The PDK used here is ASAP7 with modified .lib files: the timing, capacitance and power values were changed, while the .lef, .gds and wire RC files are unchanged. All results below are for the modified .lib, and differ from what the original PDK gives.

**config.mk**
```make
export PLATFORM = asap7
export DESIGN_NAME = collatz_sweep_flat
export DESIGN_NICKNAME = d
export VERILOG_FILES = /design/src/rtl/collatz_sweep_if.sv /design/src/rtl/collatz_sweep.sv /design/src/flat_wrapper.sv
export SDC_FILE = /design/constraint.sdc
export NUM_CORES = 1
export LEC_CHECK = 0
export BUFFER_PORTS_ARGS = -buffer_cell BUFx2_ASAP7_75t_R
export CELL_PAD_IN_SITES_DETAIL_PLACEMENT = 1
export CELL_PAD_IN_SITES_GLOBAL_PLACEMENT = 1
export CORE_UTILIZATION = 48
export CORNER = TC
export DETAILED_ROUTE_END_ITERATION = 16
export HOLD_SLACK_MARGIN = 10.0
export PLACE_DENSITY = 0.95
export SLEW_MARGIN = 20
export SYNTH_ARGS = -nofsm -noshare
export SYNTH_HDL_FRONTEND = slang
export SYNTH_SLANG_ARGS = --single-unit
export TC_NLDM_LIB_FILES = /design/modified/asap7sc7p5t_AO_RVT_TT_nldm_211120.lib /design/modified/asap7sc7p5t_INVBUF_RVT_TT_nldm_220122.lib /design/modified/asap7sc7p5t_OA_RVT_TT_nldm_211120.lib /design/modified/asap7sc7p5t_SIMPLE_RVT_TT_nldm_211120.lib /design/modified/asap7sc7p5t_SEQ_RVT_TT_nldm_220123.lib
```
**constraint.sdc**
```tcl
# times in ps, capacitances in fF
create_clock -name clk -period 690 [get_ports clk]
set_input_delay 138 -clock clk [delete_from_list [all_inputs] [get_ports clk]]
set_output_delay 138 -clock clk [all_outputs]
set_load 10 [all_outputs]
```
**src/rtl/collatz_sweep_if.sv**
```systemverilog
// Host-facing bundle for the Collatz range engine: the start/abort handshake,
// the sweep range, and the accumulated sweep results.
interface collatz_sweep_if #(
    parameter int WIDTH = 64,
    parameter int LEN_W = 16,
    parameter int CNT_W = 16
);
    logic             start;
    logic             abort;
    logic [WIDTH-1:0] seed_base;
    logic [CNT_W-1:0] seed_count;
    logic             busy;
    logic             done;
    logic [WIDTH-1:0] best_seed;
    logic [LEN_W-1:0] best_len;
    logic [WIDTH-1:0] peak;
    logic             ovf_flag;
    logic [WIDTH-1:0] ovf_seed;
    logic             sat_flag;
    logic [CNT_W-1:0] seeds_done;

    modport master (
        output start, abort, seed_base, seed_count,
        input  busy, done, best_seed, best_len, peak,
               ovf_flag, ovf_seed, sat_flag, seeds_done
    );

    modport slave (
        input  start, abort, seed_base, seed_count,
        output busy, done, best_seed, best_len, peak,
               ovf_flag, ovf_seed, sat_flag, seeds_done
    );
endinterface

```
**src/rtl/collatz_sweep.sv**
```systemverilog
// Collatz range engine: walks a block of consecutive seeds one orbit step per
// cycle, keeping the longest orbit, the peak iterate and overflow/saturation flags.
module collatz_sweep #(
    parameter int WIDTH = 64,
    parameter int LEN_W = 16,
    parameter int CNT_W = 16
) (
    input  logic           clk,
    input  logic           reset,
    collatz_sweep_if.slave bus
);
    typedef enum logic [1:0] {IDLE, RUN, DONE} state_t;

    state_t           state;
    state_t           state_next;
    logic [WIDTH-1:0] n;
    logic [LEN_W-1:0] len;
    logic [WIDTH-1:0] cur_seed;
    logic [CNT_W-1:0] count;
    logic [WIDTH-1:0] best_seed;
    logic [LEN_W-1:0] best_len;
    logic [WIDTH-1:0] peak;
    logic             ovf_flag;
    logic [WIDTH-1:0] ovf_seed;
    logic             sat_flag;
    logic [CNT_W-1:0] seeds_done;

    // Two extra bits on 3n+1 expose the carry out of the iterator width.
    logic [WIDTH+1:0] triple;
    logic [WIDTH-1:0] step_next;
    logic             is_end;
    logic             ovf_hit;
    logic             sat_hit;
    logic             finish;
    logic             last_seed;

    always_comb begin
        triple    = {2'b00, n} + {1'b0, n, 1'b0} + {{(WIDTH+1){1'b0}}, 1'b1};
        step_next = n[0] ? triple[WIDTH-1:0] : {1'b0, n[WIDTH-1:1]};
        is_end    = (n[WIDTH-1:1] == '0);
        ovf_hit   = !is_end && n[0] && (triple[WIDTH+1:WIDTH] != 2'b00);
        sat_hit   = !is_end && !ovf_hit && (&len);
        finish    = is_end || ovf_hit || sat_hit;
        last_seed = (seeds_done == count - CNT_W'(1));
    end

    always_ff @(posedge clk) begin
        if (reset) state <= IDLE;
        else       state <= state_next;
    end

    always_comb begin
        state_next = state;
        case (state)
            IDLE: begin
                if (bus.start) state_next = (bus.seed_count != '0) ? RUN : DONE;
            end
            RUN: begin
                if (bus.abort)                state_next = IDLE;
                else if (finish && last_seed) state_next = DONE;
            end
            DONE:    state_next = IDLE;
            default: state_next = IDLE;
        endcase
    end

    always_ff @(posedge clk) begin
        if (reset) begin
            n          <= '0;
            len        <= '0;
            cur_seed   <= '0;
            count      <= '0;
            best_seed  <= '0;
            best_len   <= '0;
            peak       <= '0;
            ovf_flag   <= 1'b0;
            ovf_seed   <= '0;
            sat_flag   <= 1'b0;
            seeds_done <= '0;
        end else begin
            case (state)
                IDLE: begin
                    if (bus.start) begin
                        n          <= bus.seed_base;
                        len        <= '0;
                        cur_seed   <= bus.seed_base;
                        count      <= bus.seed_count;
                        best_seed  <= '0;
                        best_len   <= '0;
                        peak       <= '0;
                        ovf_flag   <= 1'b0;
                        ovf_seed   <= '0;
                        sat_flag   <= 1'b0;
                        seeds_done <= '0;
                    end
                end
                RUN: begin
                    // The peak tracks every iterate held in RUN, including the abort cycle.
                    if (n > peak) peak <= n;
                    if (!bus.abort) begin
                        if (finish) begin
                            seeds_done <= seeds_done + CNT_W'(1);
                            if (is_end && (len > best_len)) begin
                                best_seed <= cur_seed;
                                best_len  <= len;
                            end
                            if (ovf_hit) begin
                                ovf_flag <= 1'b1;
                                if (!ovf_flag) ovf_seed <= cur_seed;
                            end
                            if (sat_hit) sat_flag <= 1'b1;
                            if (!last_seed) begin
                                cur_seed <= cur_seed + WIDTH'(1);
                                n        <= cur_seed + WIDTH'(1);
                                len      <= '0;
                            end
                        end else begin
                            n   <= step_next;
                            len <= len + LEN_W'(1);
                        end
                    end
                end
                default: ;
            endcase
        end
    end

    assign bus.busy       = (state == RUN);
    assign bus.done       = (state == DONE);
    assign bus.best_seed  = best_seed;
    assign bus.best_len   = best_len;
    assign bus.peak       = peak;
    assign bus.ovf_flag   = ovf_flag;
    assign bus.ovf_seed   = ovf_seed;
    assign bus.sat_flag   = sat_flag;
    assign bus.seeds_done = seeds_done;
endmodule

```
**src/flat_wrapper.sv**
```systemverilog
// flat-port wrapper written by rule: the top's interface ports become plain ports
module collatz_sweep_flat 
#(
    parameter int WIDTH = 64,
    parameter int LEN_W = 16,
    parameter int CNT_W = 16
)
  (clk, reset, bus_start, bus_abort, bus_seed_base, bus_seed_count, bus_busy, bus_done, bus_best_seed, bus_best_len, bus_peak, bus_ovf_flag, bus_ovf_seed, bus_sat_flag, bus_seeds_done);
  collatz_sweep_if #(.WIDTH(WIDTH), .LEN_W(LEN_W), .CNT_W(CNT_W)) bus_i ();
  input  logic clk;
  input  logic reset;
  input wire logic [$bits(bus_i.start)-1:0] bus_start;
  input wire logic [$bits(bus_i.abort)-1:0] bus_abort;
  input wire logic [$bits(bus_i.seed_base)-1:0] bus_seed_base;
  input wire logic [$bits(bus_i.seed_count)-1:0] bus_seed_count;
  output wire logic [$bits(bus_i.busy)-1:0] bus_busy;
  output wire logic [$bits(bus_i.done)-1:0] bus_done;
  output wire logic [$bits(bus_i.best_seed)-1:0] bus_best_seed;
  output wire logic [$bits(bus_i.best_len)-1:0] bus_best_len;
  output wire logic [$bits(bus_i.peak)-1:0] bus_peak;
  output wire logic [$bits(bus_i.ovf_flag)-1:0] bus_ovf_flag;
  output wire logic [$bits(bus_i.ovf_seed)-1:0] bus_ovf_seed;
  output wire logic [$bits(bus_i.sat_flag)-1:0] bus_sat_flag;
  output wire logic [$bits(bus_i.seeds_done)-1:0] bus_seeds_done;
  assign bus_i.start = bus_start;
  assign bus_i.abort = bus_abort;
  assign bus_i.seed_base = bus_seed_base;
  assign bus_i.seed_count = bus_seed_count;
  assign bus_busy = bus_i.busy;
  assign bus_done = bus_i.done;
  assign bus_best_seed = bus_i.best_seed;
  assign bus_best_len = bus_i.best_len;
  assign bus_peak = bus_i.peak;
  assign bus_ovf_flag = bus_i.ovf_flag;
  assign bus_ovf_seed = bus_i.ovf_seed;
  assign bus_sat_flag = bus_i.sat_flag;
  assign bus_seeds_done = bus_i.seeds_done;
  collatz_sweep #(.WIDTH(WIDTH), .LEN_W(LEN_W), .CNT_W(CNT_W)) u_core (.clk(clk), .reset(reset), .bus(bus_i));
endmodule
```
**asap7_excerpts/config.mk**
```make
# Some lines of asap7/config.mk
# The design's config.mk overrides what is set with ?=.
export DONT_USE_CELLS          = *x1p*_ASAP7* *xp*_ASAP7*
export DONT_USE_CELLS          += SDF* ICG*
export IO_PLACER_H             ?= M4
export IO_PLACER_V             ?= M5
export MIN_ROUTING_LAYER       ?= M2
export MIN_CLK_ROUTING_LAYER   ?= M4
export MAX_ROUTING_LAYER       ?= M7
```
**asap7_excerpts/tech.lef**
```lef
# Some lines of asap7/lef/asap7_tech_1x_201209.lef
LAYER M2
  TYPE ROUTING ;
  DIRECTION HORIZONTAL ;
  WIDTH 0.018 ;
  PITCH 0.045 0.036 ;
END M2
LAYER M3
  TYPE ROUTING ;
  DIRECTION VERTICAL ;
  PITCH 0.036 ;
  WIDTH 0.018 ;
END M3
LAYER M4
  TYPE ROUTING ;
  DIRECTION HORIZONTAL ;
  PITCH 0.048 ;
  WIDTH 0.024 ;
END M4
LAYER M5
  TYPE ROUTING ;
  DIRECTION VERTICAL ;
  PITCH 0.048 ;
  WIDTH 0.024 ;
END M5
LAYER M6
  TYPE ROUTING ;
  DIRECTION HORIZONTAL ;
  PITCH 0.064 ;
  WIDTH 0.032 ;
END M6
LAYER M7
  TYPE ROUTING ;
  DIRECTION VERTICAL ;
  PITCH 0.064 ;
  WIDTH 0.032 ;
  TYPE ROUTING ;
  DIRECTION VERTICAL ;
END M7
# Some lines of asap7/lef/asap7sc7p5t_28_R_1x_220121a.lef
SITE asap7sc7p5t
  CLASS CORE ;
  SIZE 0.054 BY 0.270 ;
END asap7sc7p5t
```
**asap7_excerpts/setRC.tcl**
```tcl
# Some lines of asap7/setRC.tcl
# kohm/um and fF/um, for estimates until the routed wires are extracted.
set_layer_rc -layer M2 -resistance 4.62311E-02 -capacitance 1.84542E-01
set_layer_rc -layer M3 -resistance 3.63251E-02 -capacitance 1.53955E-01
set_layer_rc -layer M4 -resistance 2.03083E-02 -capacitance 1.89434E-01
set_layer_rc -layer M5 -resistance 1.93005E-02 -capacitance 1.71593E-01
set_layer_rc -layer M6 -resistance 1.18619E-02 -capacitance 1.76146E-01
set_layer_rc -layer M7 -resistance 1.25311E-02 -capacitance 1.47030E-01
set_wire_rc -signal -resistance 3.23151E-02 -capacitance 1.73323E-01
set_wire_rc -clock -resistance 5.13971E-02 -capacitance 1.44549E-01
```
**asap7_excerpts/modified/cells.lib**
```liberty
/* modified .lib: these are not the original PDK's values */
/* An excerpt, not the whole library; the values are the modified ones that the flow read. Cells:
   for some kinds of gate, the type with the most instances after synthesis of the first run. It
   also covers part of the worst setup path after synthesis of the first run. Some of that path's
   arcs have their delay table, with only the index points near the path's slews and loads. The
   other tables are samples, cut to their first index points. All files have the units and
   conditions of the first. Other cells, attributes and tables are omitted. */
/* /design/modified/asap7sc7p5t_AO_RVT_TT_nldm_211120.lib (modified) */
library (asap7sc7p5t_AO_RVT_TT_nldm_211120) {
  delay_model : table_lookup;
  capacitive_load_unit (1,ff);
  leakage_power_unit : "1pW";
  time_unit : "1ps";
  voltage_unit : "1V";
  nom_voltage : 0.7;
  lu_table_template (delay_template_7x7_x1) {
    variable_1 : input_net_transition;
    variable_2 : total_output_net_capacitance;
  }
  cell (AO21x1_ASAP7_75t_R) {
    area : 0.08748;
    leakage_power () {
      value : 44.8932;
    }
    pin (Y) {
      direction : output;
      function : "(A1 * A2) + (B)";
      max_capacitance : 46.08;
    }
    pin (A1) {
      direction : input;
      capacitance : 0.567145;
      rise_capacitance : 0.567145;
      fall_capacitance : 0.558429;
    }
    pin (A2) {
      direction : input;
      capacitance : 0.58142;
      rise_capacitance : 0.58142;
      fall_capacitance : 0.581002;
    }
    pin (B) {
      direction : input;
      capacitance : 0.582152;
      rise_capacitance : 0.5758;
      fall_capacitance : 0.582152;
    }
  }
  cell (AOI21x1_ASAP7_75t_R) {
    area : 0.11664;
    pin (Y) {
      direction : output;
      function : "(!A1 * !B) + (!A2 * !B)";
      max_capacitance : 23.04;
      timing () {
        related_pin : "A1";
        timing_sense : negative_unate;
        timing_type : combinational;
        cell_rise (delay_template_7x7_x1) {
          index_1 ("20, 40, 80");
          index_2 ("0.36, 0.72");
          values ( \
            "11.2388, 13.0543", \
            "13.8842, 16.1049", \
            "17.4755, 20.3923" \
          );
        }
      }
    }
    pin (A1) {
      direction : input;
      capacitance : 1.13477;
      rise_capacitance : 1.12081;
      fall_capacitance : 1.13477;
    }
    pin (A2) {
      direction : input;
      capacitance : 0.982555;
      rise_capacitance : 0.982555;
      fall_capacitance : 0.981714;
    }
    pin (B) {
      direction : input;
      capacitance : 1.15706;
      rise_capacitance : 1.15706;
      fall_capacitance : 1.15505;
    }
  }
}
/* /design/modified/asap7sc7p5t_INVBUF_RVT_TT_nldm_220122.lib (modified) */
library (asap7sc7p5t_INVBUF_RVT_TT_nldm_211120) {
  lu_table_template (delay_template_7x7_x1) {
    variable_1 : input_net_transition;
    variable_2 : total_output_net_capacitance;
  }
  power_lut_template (power_template_7x7_x1) {
    variable_1 : input_transition_time;
    variable_2 : total_output_net_capacitance;
  }
  cell (BUFx2_ASAP7_75t_R) {
    area : 0.0729;
    leakage_power () {
      value : 99.591;
    }
    pin (Y) {
      direction : output;
      function : "A";
      max_capacitance : 92.16;
      internal_power () {
        related_pin : "A";
        rise_power (power_template_7x7_x1) {
          index_1 ("5, 10, 20");
          index_2 ("1.44, 2.88");
          values ( \
            "0.19291, 0.202135", \
            "0.188864, 0.197324", \
            "0.180443, 0.185843" \
          );
        }
      }
    }
    pin (A) {
      direction : input;
      capacitance : 0.523593;
      rise_capacitance : 0.523593;
      fall_capacitance : 0.523545;
    }
  }
  cell (BUFx3_ASAP7_75t_R) {
    area : 0.08748;
    pin (Y) {
      direction : output;
      function : "A";
      max_capacitance : 92.16;
      timing () {
        related_pin : "A";
        timing_sense : positive_unate;
        timing_type : combinational;
        cell_fall (delay_template_7x7_x1) {
          index_1 ("10, 20");
          index_2 ("5.76, 11.52");
          values ( \
            "21.4048, 27.2767", \
            "24.6161, 30.339" \
          );
        }
      }
    }
    pin (A) {
      direction : input;
      capacitance : 0.616998;
      rise_capacitance : 0.616998;
      fall_capacitance : 0.616975;
    }
  }
  cell (INVx1_ASAP7_75t_R) {
    area : 0.04374;
    leakage_power () {
      value : 30.6953;
    }
    pin (Y) {
      direction : output;
      function : "!A";
      max_capacitance : 46.08;
      timing () {
        related_pin : "A";
        timing_sense : negative_unate;
        timing_type : combinational;
        cell_rise (delay_template_7x7_x1) {
          index_1 ("5, 10");
          index_2 ("0.72, 1.44, 2.88");
          values ( \
            "5.87108, 8.36506, 13.2392", \
            "7.39446, 9.87351, 14.716" \
          );
        }
      }
    }
    pin (A) {
      direction : input;
      capacitance : 0.799707;
      rise_capacitance : 0.799707;
      fall_capacitance : 0.799345;
    }
  }
}
/* /design/modified/asap7sc7p5t_OA_RVT_TT_nldm_211120.lib (modified) */
library (asap7sc7p5t_OA_RVT_TT_nldm_211120) {
  lu_table_template (delay_template_7x7_x1) {
    variable_1 : input_net_transition;
    variable_2 : total_output_net_capacitance;
  }
  cell (OA21x2_ASAP7_75t_R) {
    area : 0.10206;
    leakage_power () {
      value : 101.359;
    }
    pin (Y) {
      direction : output;
      function : "(A1 * B) + (A2 * B)";
      max_capacitance : 92.16;
    }
    pin (A1) {
      direction : input;
      capacitance : 0.482575;
      rise_capacitance : 0.476016;
      fall_capacitance : 0.482575;
    }
    pin (A2) {
      direction : input;
      capacitance : 0.508855;
      rise_capacitance : 0.508014;
      fall_capacitance : 0.508855;
    }
    pin (B) {
      direction : input;
      capacitance : 0.498209;
      rise_capacitance : 0.498209;
      fall_capacitance : 0.491647;
    }
  }
  cell (OAI21x1_ASAP7_75t_R) {
    area : 0.11664;
    pin (Y) {
      direction : output;
      function : "(!A1 * !A2) + (!B)";
      max_capacitance : 46.08;
      timing () {
        related_pin : "A1";
        timing_sense : negative_unate;
        timing_type : combinational;
        cell_fall (delay_template_7x7_x1) {
          index_1 ("10, 20, 40");
          index_2 ("0.72, 1.44");
          values ( \
            "11.5924, 14.4535", \
            "13.8088, 17.1566", \
            "17.1329, 21.2285" \
          );
        }
      }
    }
    pin (A1) {
      direction : input;
      capacitance : 0.967788;
      rise_capacitance : 0.967788;
      fall_capacitance : 0.954434;
    }
    pin (A2) {
      direction : input;
      capacitance : 0.828672;
      rise_capacitance : 0.828672;
      fall_capacitance : 0.828607;
    }
    pin (B) {
      direction : input;
      capacitance : 1.0881;
      rise_capacitance : 1.08624;
      fall_capacitance : 1.0881;
    }
  }
}
/* /design/modified/asap7sc7p5t_SIMPLE_RVT_TT_nldm_211120.lib (modified) */
library (asap7sc7p5t_SIMPLE_RVT_TT_nldm_211120) {
  lu_table_template (delay_template_7x7_x1) {
    variable_1 : input_net_transition;
    variable_2 : total_output_net_capacitance;
  }
  power_lut_template (power_template_7x7_x1) {
    variable_1 : input_transition_time;
    variable_2 : total_output_net_capacitance;
  }
  cell (AND2x2_ASAP7_75t_R) {
    area : 0.08748;
    leakage_power () {
      value : 86.8759;
    }
    pin (Y) {
      direction : output;
      function : "(A * B)";
      max_capacitance : 92.16;
    }
    pin (A) {
      direction : input;
      capacitance : 0.536492;
      rise_capacitance : 0.536492;
      fall_capacitance : 0.521814;
    }
    pin (B) {
      direction : input;
      capacitance : 0.584217;
      rise_capacitance : 0.583888;
      fall_capacitance : 0.584217;
    }
  }
  cell (AND4x1_ASAP7_75t_R) {
    area : 0.10206;
    pin (Y) {
      direction : output;
      function : "(A * B * C * D)";
      max_capacitance : 46.08;
      timing () {
        related_pin : "D";
        timing_sense : positive_unate;
        timing_type : combinational;
        cell_fall (delay_template_7x7_x1) {
          index_1 ("10, 20, 40");
          index_2 ("0.72, 1.44, 2.88");
          values ( \
            "13.8418, 15.997, 19.8738", \
            "16.7067, 18.826, 22.708", \
            "21.3347, 23.5374, 27.4601" \
          );
        }
      }
    }
    pin (A) {
      direction : input;
      capacitance : 0.660028;
      rise_capacitance : 0.658744;
      fall_capacitance : 0.660028;
    }
    pin (B) {
      direction : input;
      capacitance : 0.613298;
      rise_capacitance : 0.613298;
      fall_capacitance : 0.600698;
    }
    pin (C) {
      direction : input;
      capacitance : 0.609727;
      rise_capacitance : 0.609727;
      fall_capacitance : 0.59506;
    }
    pin (D) {
      direction : input;
      capacitance : 0.630235;
      rise_capacitance : 0.630235;
      fall_capacitance : 0.61583;
    }
  }
  cell (MAJx2_ASAP7_75t_R) {
    area : 0.13122;
    leakage_power () {
      value : 123.884;
    }
    pin (Y) {
      direction : output;
      function : "(A * B) + (A * C) + (B * C)";
      max_capacitance : 92.16;
      timing () {
        related_pin : "A";
        timing_sense : positive_unate;
        timing_type : combinational;
        cell_rise (delay_template_7x7_x1) {
          index_1 ("5, 10");
          index_2 ("1.44, 2.88, 5.76");
          values ( \
            "19.6258, 23.1084, 29.0215", \
            "20.9618, 24.4374, 30.3502" \
          );
        }
      }
    }
    pin (A) {
      direction : input;
      capacitance : 0.543832;
      rise_capacitance : 0.543501;
      fall_capacitance : 0.543832;
    }
    pin (B) {
      direction : input;
      capacitance : 1.02622;
      rise_capacitance : 1.01808;
      fall_capacitance : 1.02622;
    }
    pin (C) {
      direction : input;
      capacitance : 0.872699;
      rise_capacitance : 0.872699;
      fall_capacitance : 0.871942;
    }
  }
  cell (NAND2x1_ASAP7_75t_R) {
    area : 0.08748;
    leakage_power () {
      value : 38.3189;
    }
    pin (Y) {
      direction : output;
      function : "(!A) + (!B)";
      max_capacitance : 46.08;
      timing () {
        related_pin : "B";
        timing_sense : negative_unate;
        timing_type : combinational;
        cell_rise (delay_template_7x7_x1) {
          index_1 ("20, 40");
          index_2 ("0.72, 1.44, 2.88");
          values ( \
            "12.5099, 15.7731, 21.2924", \
            "16.7093, 21.1616, 28.093" \
          );
        }
      }
    }
    pin (A) {
      direction : input;
      capacitance : 1.0892;
      rise_capacitance : 1.0892;
      fall_capacitance : 1.04937;
    }
    pin (B) {
      direction : input;
      capacitance : 1.08936;
      rise_capacitance : 1.08773;
      fall_capacitance : 1.08936;
    }
  }
  cell (NOR2x1_ASAP7_75t_R) {
    area : 0.08748;
    leakage_power () {
      value : 55.8027;
    }
    pin (Y) {
      direction : output;
      function : "(!A * !B)";
      max_capacitance : 46.08;
      timing () {
        related_pin : "A";
        timing_sense : negative_unate;
        timing_type : combinational;
        cell_rise (delay_template_7x7_x1) {
          index_1 ("5, 10, 20");
          index_2 ("0.72, 1.44");
          values ( \
            "13.1046, 17.066", \
            "15.2276, 19.2204", \
            "18.5984, 23.0413" \
          );
        }
      }
    }
    pin (A) {
      direction : input;
      capacitance : 1.2517;
      rise_capacitance : 1.20468;
      fall_capacitance : 1.2517;
    }
    pin (B) {
      direction : input;
      capacitance : 1.27147;
      rise_capacitance : 1.27147;
      fall_capacitance : 1.26839;
    }
  }
  cell (OR3x1_ASAP7_75t_R) {
    area : 0.08748;
    leakage_power () {
      value : 37.5389;
    }
    pin (Y) {
      direction : output;
      function : "(A) + (B) + (C)";
      max_capacitance : 46.08;
      internal_power () {
        related_pin : "C";
        rise_power (power_template_7x7_x1) {
          index_1 ("5, 10");
          index_2 ("0.72, 1.44, 2.88");
          values ( \
            "0.152625, 0.159011, 0.164521", \
            "0.146998, 0.153265, 0.159774" \
          );
        }
      }
    }
    pin (A) {
      direction : input;
      capacitance : 0.544188;
      rise_capacitance : 0.544188;
      fall_capacitance : 0.542259;
    }
    pin (B) {
      direction : input;
      capacitance : 0.508817;
      rise_capacitance : 0.498404;
      fall_capacitance : 0.508817;
    }
    pin (C) {
      direction : input;
      capacitance : 0.50908;
      rise_capacitance : 0.497695;
      fall_capacitance : 0.50908;
    }
  }
  cell (OR5x1_ASAP7_75t_R) {
    area : 0.11664;
    pin (Y) {
      direction : output;
      function : "(A) + (B) + (C) + (D) + (E)";
      max_capacitance : 46.08;
      timing () {
        related_pin : "E";
        timing_sense : positive_unate;
        timing_type : combinational;
        cell_fall (delay_template_7x7_x1) {
          index_1 ("20, 40");
          index_2 ("1.44, 2.88, 5.76");
          values ( \
            "47.1174, 53.5965, 64.1513", \
            "50.0048, 56.4748, 67.0282" \
          );
        }
      }
    }
    pin (A) {
      direction : input;
      capacitance : 0.475328;
      rise_capacitance : 0.475328;
      fall_capacitance : 0.474073;
    }
    pin (B) {
      direction : input;
      capacitance : 0.432094;
      rise_capacitance : 0.421504;
      fall_capacitance : 0.432094;
    }
    pin (C) {
      direction : input;
      capacitance : 0.430566;
      rise_capacitance : 0.419672;
      fall_capacitance : 0.430566;
    }
    pin (D) {
      direction : input;
      capacitance : 0.431145;
      rise_capacitance : 0.420478;
      fall_capacitance : 0.431145;
    }
    pin (E) {
      direction : input;
      capacitance : 0.465468;
      rise_capacitance : 0.454028;
      fall_capacitance : 0.465468;
    }
  }
  cell (XNOR2x2_ASAP7_75t_R) {
    area : 0.16038;
    leakage_power () {
      value : 87.5187;
    }
    pin (Y) {
      direction : output;
      function : "(A * B) + (!A * !B)";
      max_capacitance : 92.16;
      timing () {
        related_pin : "A";
        timing_sense : positive_unate;
        timing_type : combinational;
        when : "B";
        cell_rise (delay_template_7x7_x1) {
          index_1 ("5, 10");
          index_2 ("1.44, 2.88, 5.76");
          values ( \
            "22.3441, 26.115, 32.5908", \
            "23.5222, 27.2926, 33.7697" \
          );
        }
      }
    }
    pin (A) {
      direction : input;
      capacitance : 0.84621;
      rise_capacitance : 0.842502;
      fall_capacitance : 0.84621;
    }
    pin (B) {
      direction : input;
      capacitance : 0.818103;
      rise_capacitance : 0.818103;
      fall_capacitance : 0.72712;
    }
  }
}
/* /design/modified/asap7sc7p5t_SEQ_RVT_TT_nldm_220123.lib (modified) */
library (asap7sc7p5t_SEQ_RVT_TT_nldm_220123) {
  lu_table_template (delay_template_7x7) {
    variable_1 : input_net_transition;
    variable_2 : total_output_net_capacitance;
  }
  power_lut_template (passive_power_template_7x1) {
    variable_1 : input_transition_time;
  }
  cell (DFFHQNx1_ASAP7_75t_R) {
    area : 0.2916;
    leakage_power () {
      value : 137.842;
    }
    pin (QN) {
      direction : output;
      function : "IQN";
      max_capacitance : 46.08;
      timing () {
        related_pin : "CLK";
        timing_sense : non_unate;
        timing_type : rising_edge;
        cell_fall (delay_template_7x7) {
          index_1 ("5, 10");
          index_2 ("2.88, 5.76");
          values ( \
            "71.9128, 87.0729", \
            "74.0334, 89.194" \
          );
        }
      }
    }
    pin (CLK) {
      direction : input;
      capacitance : 0.526957;
      rise_capacitance : 0.526658;
      fall_capacitance : 0.526957;
      internal_power () {
        when : "(!D * !QN)";
        fall_power (passive_power_template_7x1) {
          index_1 ("5, 10, 20");
          values ( \
            "0.797633, 0.792863, 0.784663" \
          );
        }
      }
    }
    pin (D) {
      direction : input;
      capacitance : 0.620292;
      rise_capacitance : 0.620292;
      fall_capacitance : 0.616834;
    }
    ff (IQN,IQNN) {
      clocked_on : "CLK";
      next_state : "!D";
    }
  }
}
```
Results with the modified .lib:
=== Word level (Yosys, flattened, before mapping) ===
Index checks and enable logic that the tools add are counted.
Widths: inputs -> output; s select.

* Equal/unequal tests: 14
* Add/sub/neg operators: 6
* $lt $le $gt $ge: 2
* Mux-type cells: 47
* Reductions and logical operators: 26

{| class="wikitable"
|+ Operator list
! cell !! number
|-
| $mux 64 || 16
|-
| $pmux 64 s2 || 5
|-
| $mux 16 || 9
|-
| $pmux 16 s2 || 3
|-
| $add 64x65->66 || 1
|-
| $add 66x1->66 const B || 1
|-
| $add 64x1->64 const B || 1
|-
| $gt 64x64->1 || 1
|-
| $logic_not 63->1 || 1
|-
| $add 16x1->16 const B || 2
|-
| $reduce_and 5->1 || 4
|-
| $eq 16x16->1 || 1
|-
| $gt 16x16->1 || 1
|-
| $reduce_and 16->1 || 1
|-
| $reduce_bool 16->1 || 1
|-
| $sub 16x1->16 const B || 1
|-
| $ne 2x1->1 const B || 5
|-
| $mux 2 || 4
|-
| $ne 2x2->1 const B || 4
|-
| $reduce_and 4->1 || 2
|-
| $mux 1 || 7
|-
| $logic_and 1x1->1 || 6
|-
| $reduce_and 6->1 || 1
|-
| $pmux 1 s2 || 2
|-
| other kinds (11) || 15
|}

* Register bits after elaboration: 388
* Word-level logic and storage cells: 107

=== Depth between registers and ports, before layout ===
Gate-level depths: netlist of the first run.

* Word-level depth: 12
* Mapped depth: 16

=== Least setup slack after synthesis of the first run ===
Ideal clock, no wire load.

* Path kind: reg2reg
* Start point: register u_core.len[3]
* End point: register u_core.n[1]
* Period minus slack after synthesis: 588.9 ps
* Arrival time: 562.5 ps
* Stages on the path, launching flop included: 16
* Data required time: 663.6 ps
* Path buffers: 4
* Path slack: 101.1 ps
* Path through: DFFHQNx1 -> OR4x1 -> OR5x1 -> OR4x1 -> OR3x1 -> OR4x1 -> AND4x1 -> OA211x2 -> BUFx3 -> OR4x1 -> NAND2x1 -> BUFx3 -> BUFx3 -> BUFx3 -> OAI21x1 -> AOI21x1

* Cells in the longest elaborated chain, start to end: 6
* Elaborated cells between the ends (all ways): 8
* Those cells by class: 1 x eq/ne; 3 x mux; 4 x reduce/logical

{| class="wikitable"
|+ RTL lines
! what !! line !! text
|-
| start: declaration || collatz_sweep.sv:17 || <nowiki>logic [LEN_W-1:0] len;</nowiki>
|-
| start signal: assignment || collatz_sweep.sv:119 || <nowiki>len <= len + LEN_W'(1);</nowiki>
|-
| $reduce_and 16->1 * || collatz_sweep.sv:42 || <nowiki>sat_hit = !is_end && !ovf_hit && (&len);</nowiki>
|-
| $logic_and 1x1->1 * || collatz_sweep.sv:42 ||
|-
| $logic_or 1x1->1 * || collatz_sweep.sv:43 || <nowiki>finish = is_end || ovf_hit || sat_hit;</nowiki>
|-
| $mux 64 || collatz_sweep.sv:101 || <nowiki>if (finish) begin</nowiki>
|-
| $mux 64 || collatz_sweep.sv:100 || <nowiki>if (!bus.abort) begin</nowiki>
|-
| $pmux 64 s2 || collatz_sweep.sv:81 || <nowiki>case (state)</nowiki>
|-
| end signal: assignment || collatz_sweep.sv:84 || <nowiki>n <= bus.seed_base;</nowiki>
|-
| end signal: assignment || collatz_sweep.sv:114 || <nowiki>n <= cur_seed + WIDTH'(1);</nowiki>
|-
| end signal: assignment || collatz_sweep.sv:118 || <nowiki>n <= step_next;</nowiki>
|-
| end: declaration || collatz_sweep.sv:16 || <nowiki>logic [WIDTH-1:0] n;</nowiki>
|}

Every way passes the cells marked *; elsewhere a longest branch is shown, timed or not. The select of a mux whose other input is x is not followed.
A chain may end at the register's enable or synchronous reset.

=== Worst setup path after layout of the first run ===
* Start point: register u_core.len[0]
* End point: register u_core.n[49]

The elaborated chain is that of the path after synthesis.

=== Use of the excerpt's cells after synthesis of the first run ===
{| class="wikitable"
|+ Instances and area
! cell type !! number !! total area (um^2)
|-
| BUFx2 || 416 || 30.326
|-
| DFFHQNx1 || 388 || 113.141
|-
| OR3x1 || 368 || 32.193
|-
| INVx1 || 358 || 15.659
|-
| NAND2x1 || 335 || 29.306
|-
| AO21x1 || 214 || 18.721
|-
| AOI21x1 || 188 || 21.928
|-
| OA21x2 || 180 || 18.371
|-
| AND2x2 || 159 || 13.909
|-
| XNOR2x2 || 119 || 19.085
|-
| NOR2x1 || 61 || 5.336
|-
| OAI21x1 || 48 || 5.599
|-
| AND4x1 || 39 || 3.980
|-
| OR5x1 || 29 || 3.383
|-
| MAJx2 || 17 || 2.231
|-
| BUFx3 || 17 || 1.487
|-
| types not in the excerpt (28) || 903 || 108.898
|-
| total || 3839 || 443.553
|}

=== Worst setup path after synthesis of the first run, arc by arc ===
Ideal clock, no wire load.

* Path kind: reg2reg
* Launch clock arrival: 0.0 ps

{| class="wikitable"
|+ Arcs
! cell type !! timing arc !! transitions !! slew at the input (ps) !! fanout !! load (fF) !! arc delay (ps) !! output arrival (ps)
|-
| DFFHQNx1 || CLK -> QN || rise -> fall || 0.0 || 6 || 4.04 || 75.9 || 75.9
|-
| OR4x1 || D -> Y || fall -> fall || 51.6 || 5 || 2.80 || 48.8 || 124.7
|-
| OR5x1 || E -> Y || fall -> fall || 25.5 || 6 || 3.92 || 58.2 || 182.9
|-
| OR4x1 || D -> Y || fall -> fall || 34.4 || 4 || 3.34 || 48.4 || 231.3
|-
| OR3x1 || C -> Y || fall -> fall || 28.5 || 5 || 3.07 || 38.2 || 269.5
|-
| OR4x1 || D -> Y || fall -> fall || 24.9 || 4 || 2.86 || 45.4 || 314.9
|-
| AND4x1 || D -> Y || fall -> fall || 25.9 || 1 || 0.34 || 16.9 || 331.8
|-
| OA211x2 || C -> Y || fall -> fall || 5.1 || 1 || 0.62 || 45.8 || 377.7
|-
| BUFx3 || A -> Y || fall -> fall || 16.9 || 9 || 5.76 || 23.6 || 401.3
|-
| OR4x1 || B -> Y || fall -> fall || 15.4 || 4 || 3.23 || 43.2 || 444.5
|-
| NAND2x1 || B -> Y || fall -> rise || 27.6 || 2 || 1.14 || 16.3 || 460.7
|-
| BUFx3 || A -> Y || rise -> rise || 18.2 || 10 || 5.11 || 22.4 || 483.1
|-
| BUFx3 || A -> Y || rise -> rise || 16.9 || 10 || 6.23 || 23.4 || 506.6
|-
| BUFx3 || A -> Y || rise -> rise || 19.7 || 10 || 8.14 || 26.5 || 533.0
|-
| OAI21x1 || A1 -> Y || rise -> fall || 24.6 || 1 || 1.13 || 16.6 || 549.6
|-
| AOI21x1 || A1 -> Y || fall -> rise || 22.3 || 1 || 0.62 || 12.9 || 562.5
|}

* Arrival time: 562.5 ps
* Data required time: 663.6 ps
* Path slack: 101.1 ps

Results with the modified .lib:
==> out/qor.csv, run 1 <==
stage;metric;value;unit
clock_tree;clk_path_buf_depth;3;
timing;final.setup.tns;0;ps
synth;ys_ff_latch;388;
pwr;cellPowerDensity;4830;mW/mm2
drt;drc;0;
placed_design;dpl.hpwl;9890;um
timing;rsz0062_at_grt;no;
outcome;status;completed;
timing;slew_viol_final;0;
clock_tree;cts_tree;built;
floorplan;pin_count;312;
drt;routedWlPerCell;3.22;um
timing;fin_skew;11.2;ps
timing;setup_violations;0;
layout;final_area;463;um2
floorplan;die_height;32.4;um
synth;yosysWarningCount;1;
layout;area_growth;4.29;%
synth;avgSynthCellArea;0.116;um2
floorplan;die_x;32.4;um
floorplan;fp.coreArea;918;um2
synth;yosysSeqAreaShare;25.5;%
placed_design;portBuffers;311;
timing;setup_ws;0.503;ps
placed_design;place.gp.congestion;0.654;
synth;synth_top_area_share;25.5;%
layout;finalNonFillerCells;4147;
clock_tree;cts-buffers-inserted;23;
timing;tightest_slew;258;ps
drt;wl_m2;4600;um
synth;synth_largest_area_cell;DFFHQNx1;
critical_path;rr_startpoint;u_core.len[0];
layout;final_layout_size_suffix_gt1_share;34.0;%
clock_tree;numClockSinks;388;
layout;nNetsFinal;3935;
hold_path;hp-class;flip-flop to flip-flop;
floorplan;die_area;0.00105;mm2
clock_tree;cts_setup_buffers;0;
critical_path;cp_max_fo;56;
grt;grt_pass1_vias;33300;
grt;grt_pass1_wl;19500;um
drt;num_vias;37800;
drt;m4WireLength;2230;um
synth;syn-num-nets;3923;
clock_tree;clk_latency;87;ps
placed_design;place_inst;4105;
critical_path;critPathCaptureType;flip-flop;
drt;ant_nets;0;
job;cap_violations;0;
synth;synth-main-ff-cell;DFFHQNx1;
synth;async_flop_share;0;%
synth;synth_area_leaders;DFFHQNx1 26%, OR3x1 7.3%, BUFx2 6.8%;
grt;grt_usage;14.5;%
layout;antenna_cells;0;
clock_tree;root_buffer;BUFx8;
pwr;leakage;231;nW
timing;slew_headroom;19.5;%
drt;dr.pass1.iters;6;
clock_tree;ctsResizeCount;0;
placed_design;dpl_cell_area;453;um2
drt;drt-vias-per-instance;9.12;
floorplan;num_rows;112;
synth;synth_cell_types;44;
clock_tree;clk_pin_slew;22;ps
floorplan;initial_core_util;48.3;%
critical_path;start_kind;flip-flop;
clock_tree;htreeDepth;1;
clock_tree;postCtsHoldBufs;0;
synth;syn_area;444;um2
critical_path;crit_start;u_core.len[0];
timing;hold_violations;0;
synth;netlist_instances;3839;
timing;final.period_utilization;99.9;%
timing;fin_crit;689;ps
synth;netlist_top_cells_count;416 x BUFx2, 388 x DFFHQNx1, 368 x OR3x1;
grt;grt_max_degree;185;
critical_path;critPathKind;flip-flop to flip-flop;
timing;fmax;1450;MHz
drt;drt_wl_total;13300;um
drt;dr_wl_m3;6050;um
pwr;ir_worst_vdd;2310;uV
critical_path;crit_arrival;753;ps
grt;grt_overflow;0;
drt;drtIter0Drc;1125;
placed_design;dpl_worst_slack;45.9;ps
critical_path;cp.required;753;ps
synth;synth.most_common_cell;BUFx2;
hold_path;worstHoldStart;u_core.bus.peak[13];
## state kept, by name (all words and copies together), names as in the netlist
name,cells
u_core.bus.best_seed,64
u_core.bus.ovf_seed,64
u_core.bus.peak,64
u_core.cur_seed,64
u_core.n,64
u_core.bus.best_len,16
u_core.bus.seeds_done,16
u_core.count,16
u_core.len,16
u_core.state,2
u_core.bus.ovf_flag,1
u_core.bus.sat_flag,1
## area by class of cell
type | instances | area [um2]
repair buffers | 425 | 34.3
flip-flops and latches | 388 | 113
clock inverters | 11 | 1.12
multi-input cells | 2655 | 282
well taps | 281 | 8.19
clock buffers | 29 | 7.93
inverters | 358 | 15.7
fillers | 6341 | 455
## worst max-delay path: stages (launching register included)
cell and delay, ps:
DFFHQNx1 68, OR4x1 45, OR5x1 61, OR4x1 52, OR3x1 41, OR4x1 51, AND4x1 20, OA211x2 67
OR4x1 48, BUFx3 30, AND2x4 34, OA211x2 94, AOI211x1 17
## metrics by stage
stage / util, % / power [W] / hold WS (ps)
after global placement: 49.3 / 0.00169 / 69.3
after global routing: 50.4 / 0.00227 / 75.0
final: 50.4 / 0.00224 / 71.4
after CTS: 50.3 / 0.00222 / 71.3
after floorplan: - / 0.00164 / 67.8
after detailed placement: 49.3 / 0.00170 / 70.8
## kinds of logic (layout without fill, tap and decap cells)
logic type | Yosys count | after routing | synth area share [%]
xor+xnor | 192 | 192 | 6.94
compound gates | 1038 | 1038 | 27.2
simple gates | 1408 | 1408 | 29.0
fa+ha+maj | 17 | 17 | 0.503
buf+inv | 796 | 823 | 10.9
flops | 388 | 388 | 25.5
## cell usage in the layout, fill, tap and decap left out, drive strengths merged
cell	count
AOI22	36
AND5	16
OA21	180
AO33	1
OA211	139
XOR2	73
INV	368
AO211	4
OA31	5
OA222	11
AO22	48
MAJ	17
OAI21	48
AO21	214
OA22	41
AOI21	188
AND2	160
OR2	84
AO32	36
XNOR2	119
OR5	29
NOR3	7
CKINVDC	1
AOI221	4
BUF	454
OAI22	15
AOI211	21
OA33	3
AO221	35
AND4	39
OR4	174
NAND3	6
NAND2	335
NOR2	61
AO222	7
DFFHQN	388
OA221	1
OR3	368
AND3	129
AO31	1
## layer usage
layer,vias to the layer above,track usage [%],share of wire [%]
M6,2,0,0.023
M3,3625,27.6,45
M2,20500,35.8,35
M5,8,3.03,3.4
M7,-,0,0
M1,13400,-,-
M4,319,4.67,17
## power breakdown
group / leakage [nW] / internal, W / switching [W]
logic: 170 / 0.000334 / 0.000329
clock network: 9.60 / 0.000277 / 0.000274
registers: 51.6 / 0.000978 / 0.0000445
total: 231 / 0.00159 / 0.000647
## worst paths after layout
| path | end | depth (start not counted) | slack (ps) |
|---|---|---|---|
| setup / recovery | u_core.n[49] | 12 | 0.5 |
| hold / removal | u_core.bus.peak[13] | 2 | 71 |
| hold reg to reg | u_core.bus.peak[13] | 2 | 71 |
| setup reg to reg | u_core.n[49] | 12 | 0.5 |
(Power assumes the default switching activity.)
==> inputs of run 2 (changes only) <==
--- a/config.mk
+++ b/config.mk
@@ -10,6 +10,7 @@
 export CELL_PAD_IN_SITES_GLOBAL_PLACEMENT = 1
 export CORE_UTILIZATION = 48
 export CORNER = TC
+export CTS_BUF_LIST = BUFx4_ASAP7_75t_R
 export DETAILED_ROUTE_END_ITERATION = 16
 export HOLD_SLACK_MARGIN = 10.0
 export PLACE_DENSITY = 0.95
Results with the modified .lib:
==> run 2 against run 1 <==
  * Via count up 1.2%
  * Power rose by 0.53%
  * Critical endpoint is now u_core.bus.ovf_seed[48]
  * Largest cell class unchanged
  * First-iteration DRC count is 0.18% lower
  * Non-clock buffer count up 1
==> out/qor.csv, run 2 (same netlist as run 1, synthesis figures left out) <==
stage;metric;value;unit;change
grt;grt_pass1_vias;34100;;+2.2%
pwr;clkPwrFrac;24.9;%;+0.3 points
grt;grt_max_degree;185;;unchanged
grt;grt_usage;14.9;%;+0.32 points
critical_path;crit_arrival;748;ps;-5 ps
outcome;status;completed;;
clock_tree;clk_latency;97;ps;+10 ps
timing;slew_viol_final;0;;unchanged
drt;wl_m2;4540;um;-1.3%
placed_design;dpl.hpwl;9890;um;unchanged
layout;final_area;465;um2;+0.44%
timing;fin_skew;9.23;ps;-1.93 ps
critical_path;path_delay_family;compound AO/OA/AOI/OAI gates;;
drt;dr_wl_m3;6100;um;+0.86%
floorplan;die_area;0.00105;mm2;unchanged
clock_tree;ctsResizeCount;0;;unchanged
drt;num_vias;38300;;+1.2%
timing;fmax;1480;MHz;+2.2%
critical_path;r2r_slack;15;ps;+15 ps
critical_path;crit_start;u_core.n[38];;
pwr;p_switching;0.000651;W;+0.65%
clock_tree;root_buffer;BUFx4;;
drt;m4WireLength;2330;um;+4.5%
critical_path;r2r_cells;12;;unchanged
floorplan;num_rows;112;;unchanged
floorplan;die_x;32.4;um;unchanged
layout;antenna_cells;0;;unchanged
hold_path;hp-class;flip-flop to flip-flop;;
clock_tree;clk_pin_slew;15;ps;-6 ps
drt;drtIter0Drc;1123;;-0.18%
critical_path;crit_path_top_delay_cell;DFFHQNx1;;
floorplan;initial_core_util;48.3;%;unchanged
timing;hold_violations;0;;unchanged
layout;final_layout_size_suffix_gt1_share;34.9;%;+0.91 points
critical_path;rr_startpoint;u_core.n[38];;
drt;drc;0;;unchanged
placed_design;portBuffers;311;;unchanged
clock_tree;cts_tree;built;;
layout;layout_commonest_cell;DFFHQNx1;;
layout;final_cell_mix;387 x DFFHQNx1, 371 x INVx1, 368 x OR3x1;;
floorplan;die_height;32.4;um;unchanged
clock_tree;cts_setup_buffers;0;;unchanged
critical_path;crit_top_cell;OA21x2;;
critical_path;max_stage_delay;101;ps;+7 ps
timing;setup_violations;0;;unchanged
timing;tightest_slew;250;ps;-7.29 ps
pwr;power.share.switching;29.0;%;+0.034 points
timing;final.setup.tns;0;ps;unchanged
clock_tree;clk_path_buf_depth;3;;unchanged
pwr;pwr-share-comb;29.5;%;about the same
placed_design;place.gp.congestion;0.654;;unchanged
floorplan;fp.coreArea;918;um2;unchanged
clock_tree;cts-buffers-inserted;76;;+230%
timing;slew_headroom;21.8;%;+2.3 points
critical_path;rr_endpoint;u_core.bus.ovf_seed[48];;
critical_path;path_depth;12;;unchanged
pwr;ir_worst_vdd;1780;uV;-23%
critical_path;start_kind;flip-flop;;
clock_tree;numClockSinks;388;;unchanged
timing;rsz0062_at_grt;no;;
critical_path;critPathKind;flip-flop to flip-flop;;
drt;drt-vias-per-instance;9.06;;-0.67%
pwr;power.share.sequential;45.6;%;about the same
floorplan;pin_count;312;;unchanged
layout;area_growth;4.75;%;
clock_tree;postCtsHoldBufs;0;;unchanged
placed_design;dpl_cell_area;453;um2;unchanged
pwr;p_int;0.00160;W;+0.48%
critical_path;crit_path_end;u_core.bus.ovf_seed[48];;
pwr;leakage;230;nW;-0.18%
drt;dr.pass1.iters;5;;-1
critical_path;cp_max_fo;60;;+7.1%
clock_tree;htreeDepth;3;;+2
drt;drt_wl_total;13500;um;+1.5%
timing;final.period_utilization;97.8;%;-2.2 points
critical_path;cp_num_buf_inv;1;;unchanged
layout;nNetsFinal;3989;;+1.4%
critical_path;worstPathCellList;OR2x2, OA33x2, OA211x2, OA31x2, OA21x2, OA211x2, OA21x2, OA21x2, AO221x2, BUFx6f, OR3x1, AOI21x1;;
drt;routedWlPerCell;3.20;um;-0.38%
drt;ant_nets;0;;unchanged
pwr;cellPowerDensity;4840;mW/mm2;about the same
grt;grt_overflow;0;;unchanged
critical_path;cp.required;763;ps;+10 ps
grt;grt_pass1_wl;19800;um;+1.5%
job;cap_violations;0;;unchanged
critical_path;critPathCaptureType;flip-flop;;
timing;fin_crit;675;ps;-14.9 ps
-- run 2: final cells by class --
class / instances / area, um2
repair buffers: 426 / 34.6
fillers: 6447 / 453
clock buffers: 96 / 9.80
clock inverters: 20 / 0.991
multi-input cells: 2655 / 282
flip-flops and latches: 388 / 113
inverters: 358 / 15.7
well taps: 281 / 8.19
-- run 2: worst min path at each step --
stage                                        from  depth (start not counted)                 endpoint  slack (ps)
final                         u_core.bus.peak[13]                          2      u_core.bus.peak[13]          72
after global routing                    bus_abort                          3          u_core.state[1]          66
after CTS                               bus_abort                          3          u_core.state[1]          67
after detailed placement  u_core.bus.ovf_seed[21]                          1  u_core.bus.ovf_seed[21]          71
after global placement        u_core.bus.peak[13]                          2      u_core.bus.peak[13]          69
after floorplan           u_core.bus.ovf_seed[21]                          1  u_core.bus.ovf_seed[21]          68
-- run 2: power by group through the flow --
| stage | Combinational [W] | Sequential, W | Clock, W |
|---|---|---|---|
| after detailed placement | 0.000648 | 0.00105 | 0 |
| after global placement | 0.000641 | 0.00105 | 0 |
| final | 0.000663 | 0.00102 | 0.000560 |
| after CTS | 0.000650 | 0.00102 | 0.000557 |
| after floorplan | 0.000604 | 0.00103 | 0 |
| after global routing | 0.000680 | 0.00102 | 0.000586 |
-- run 2: worst min-delay path: cells and delay by family (launching register included) --
family           cells  cell delay, ps
and+or+nand+nor      2              24
DFF                  1              64
-- run 2: metrics by stage --
stage                     std cells  setup slack, ps  util, %  hold WS, ps  power [W]
after global routing           4224             2.95     50.6         65.7    0.00229
final                          4224             15.4     50.6         71.6    0.00225
after floorplan                3839              101        -         67.8    0.00164
after CTS                      4221             38.4     50.5         67.0    0.00223
after global placement         4105             52.2     49.3         69.3    0.00169
after detailed placement       4105             45.9     49.3         70.8    0.00170
-- run 2: per-layer routing --
metal	share of wire [%]	vias up	GRT usage [%]
M7	0.074	-	0.101
M6	0.037	4	0
M5	4.0	10	4.04
M4	17	456	5.48
M3	45	3721	27.8
M2	34	20500	35.5
M1	-	13500	-
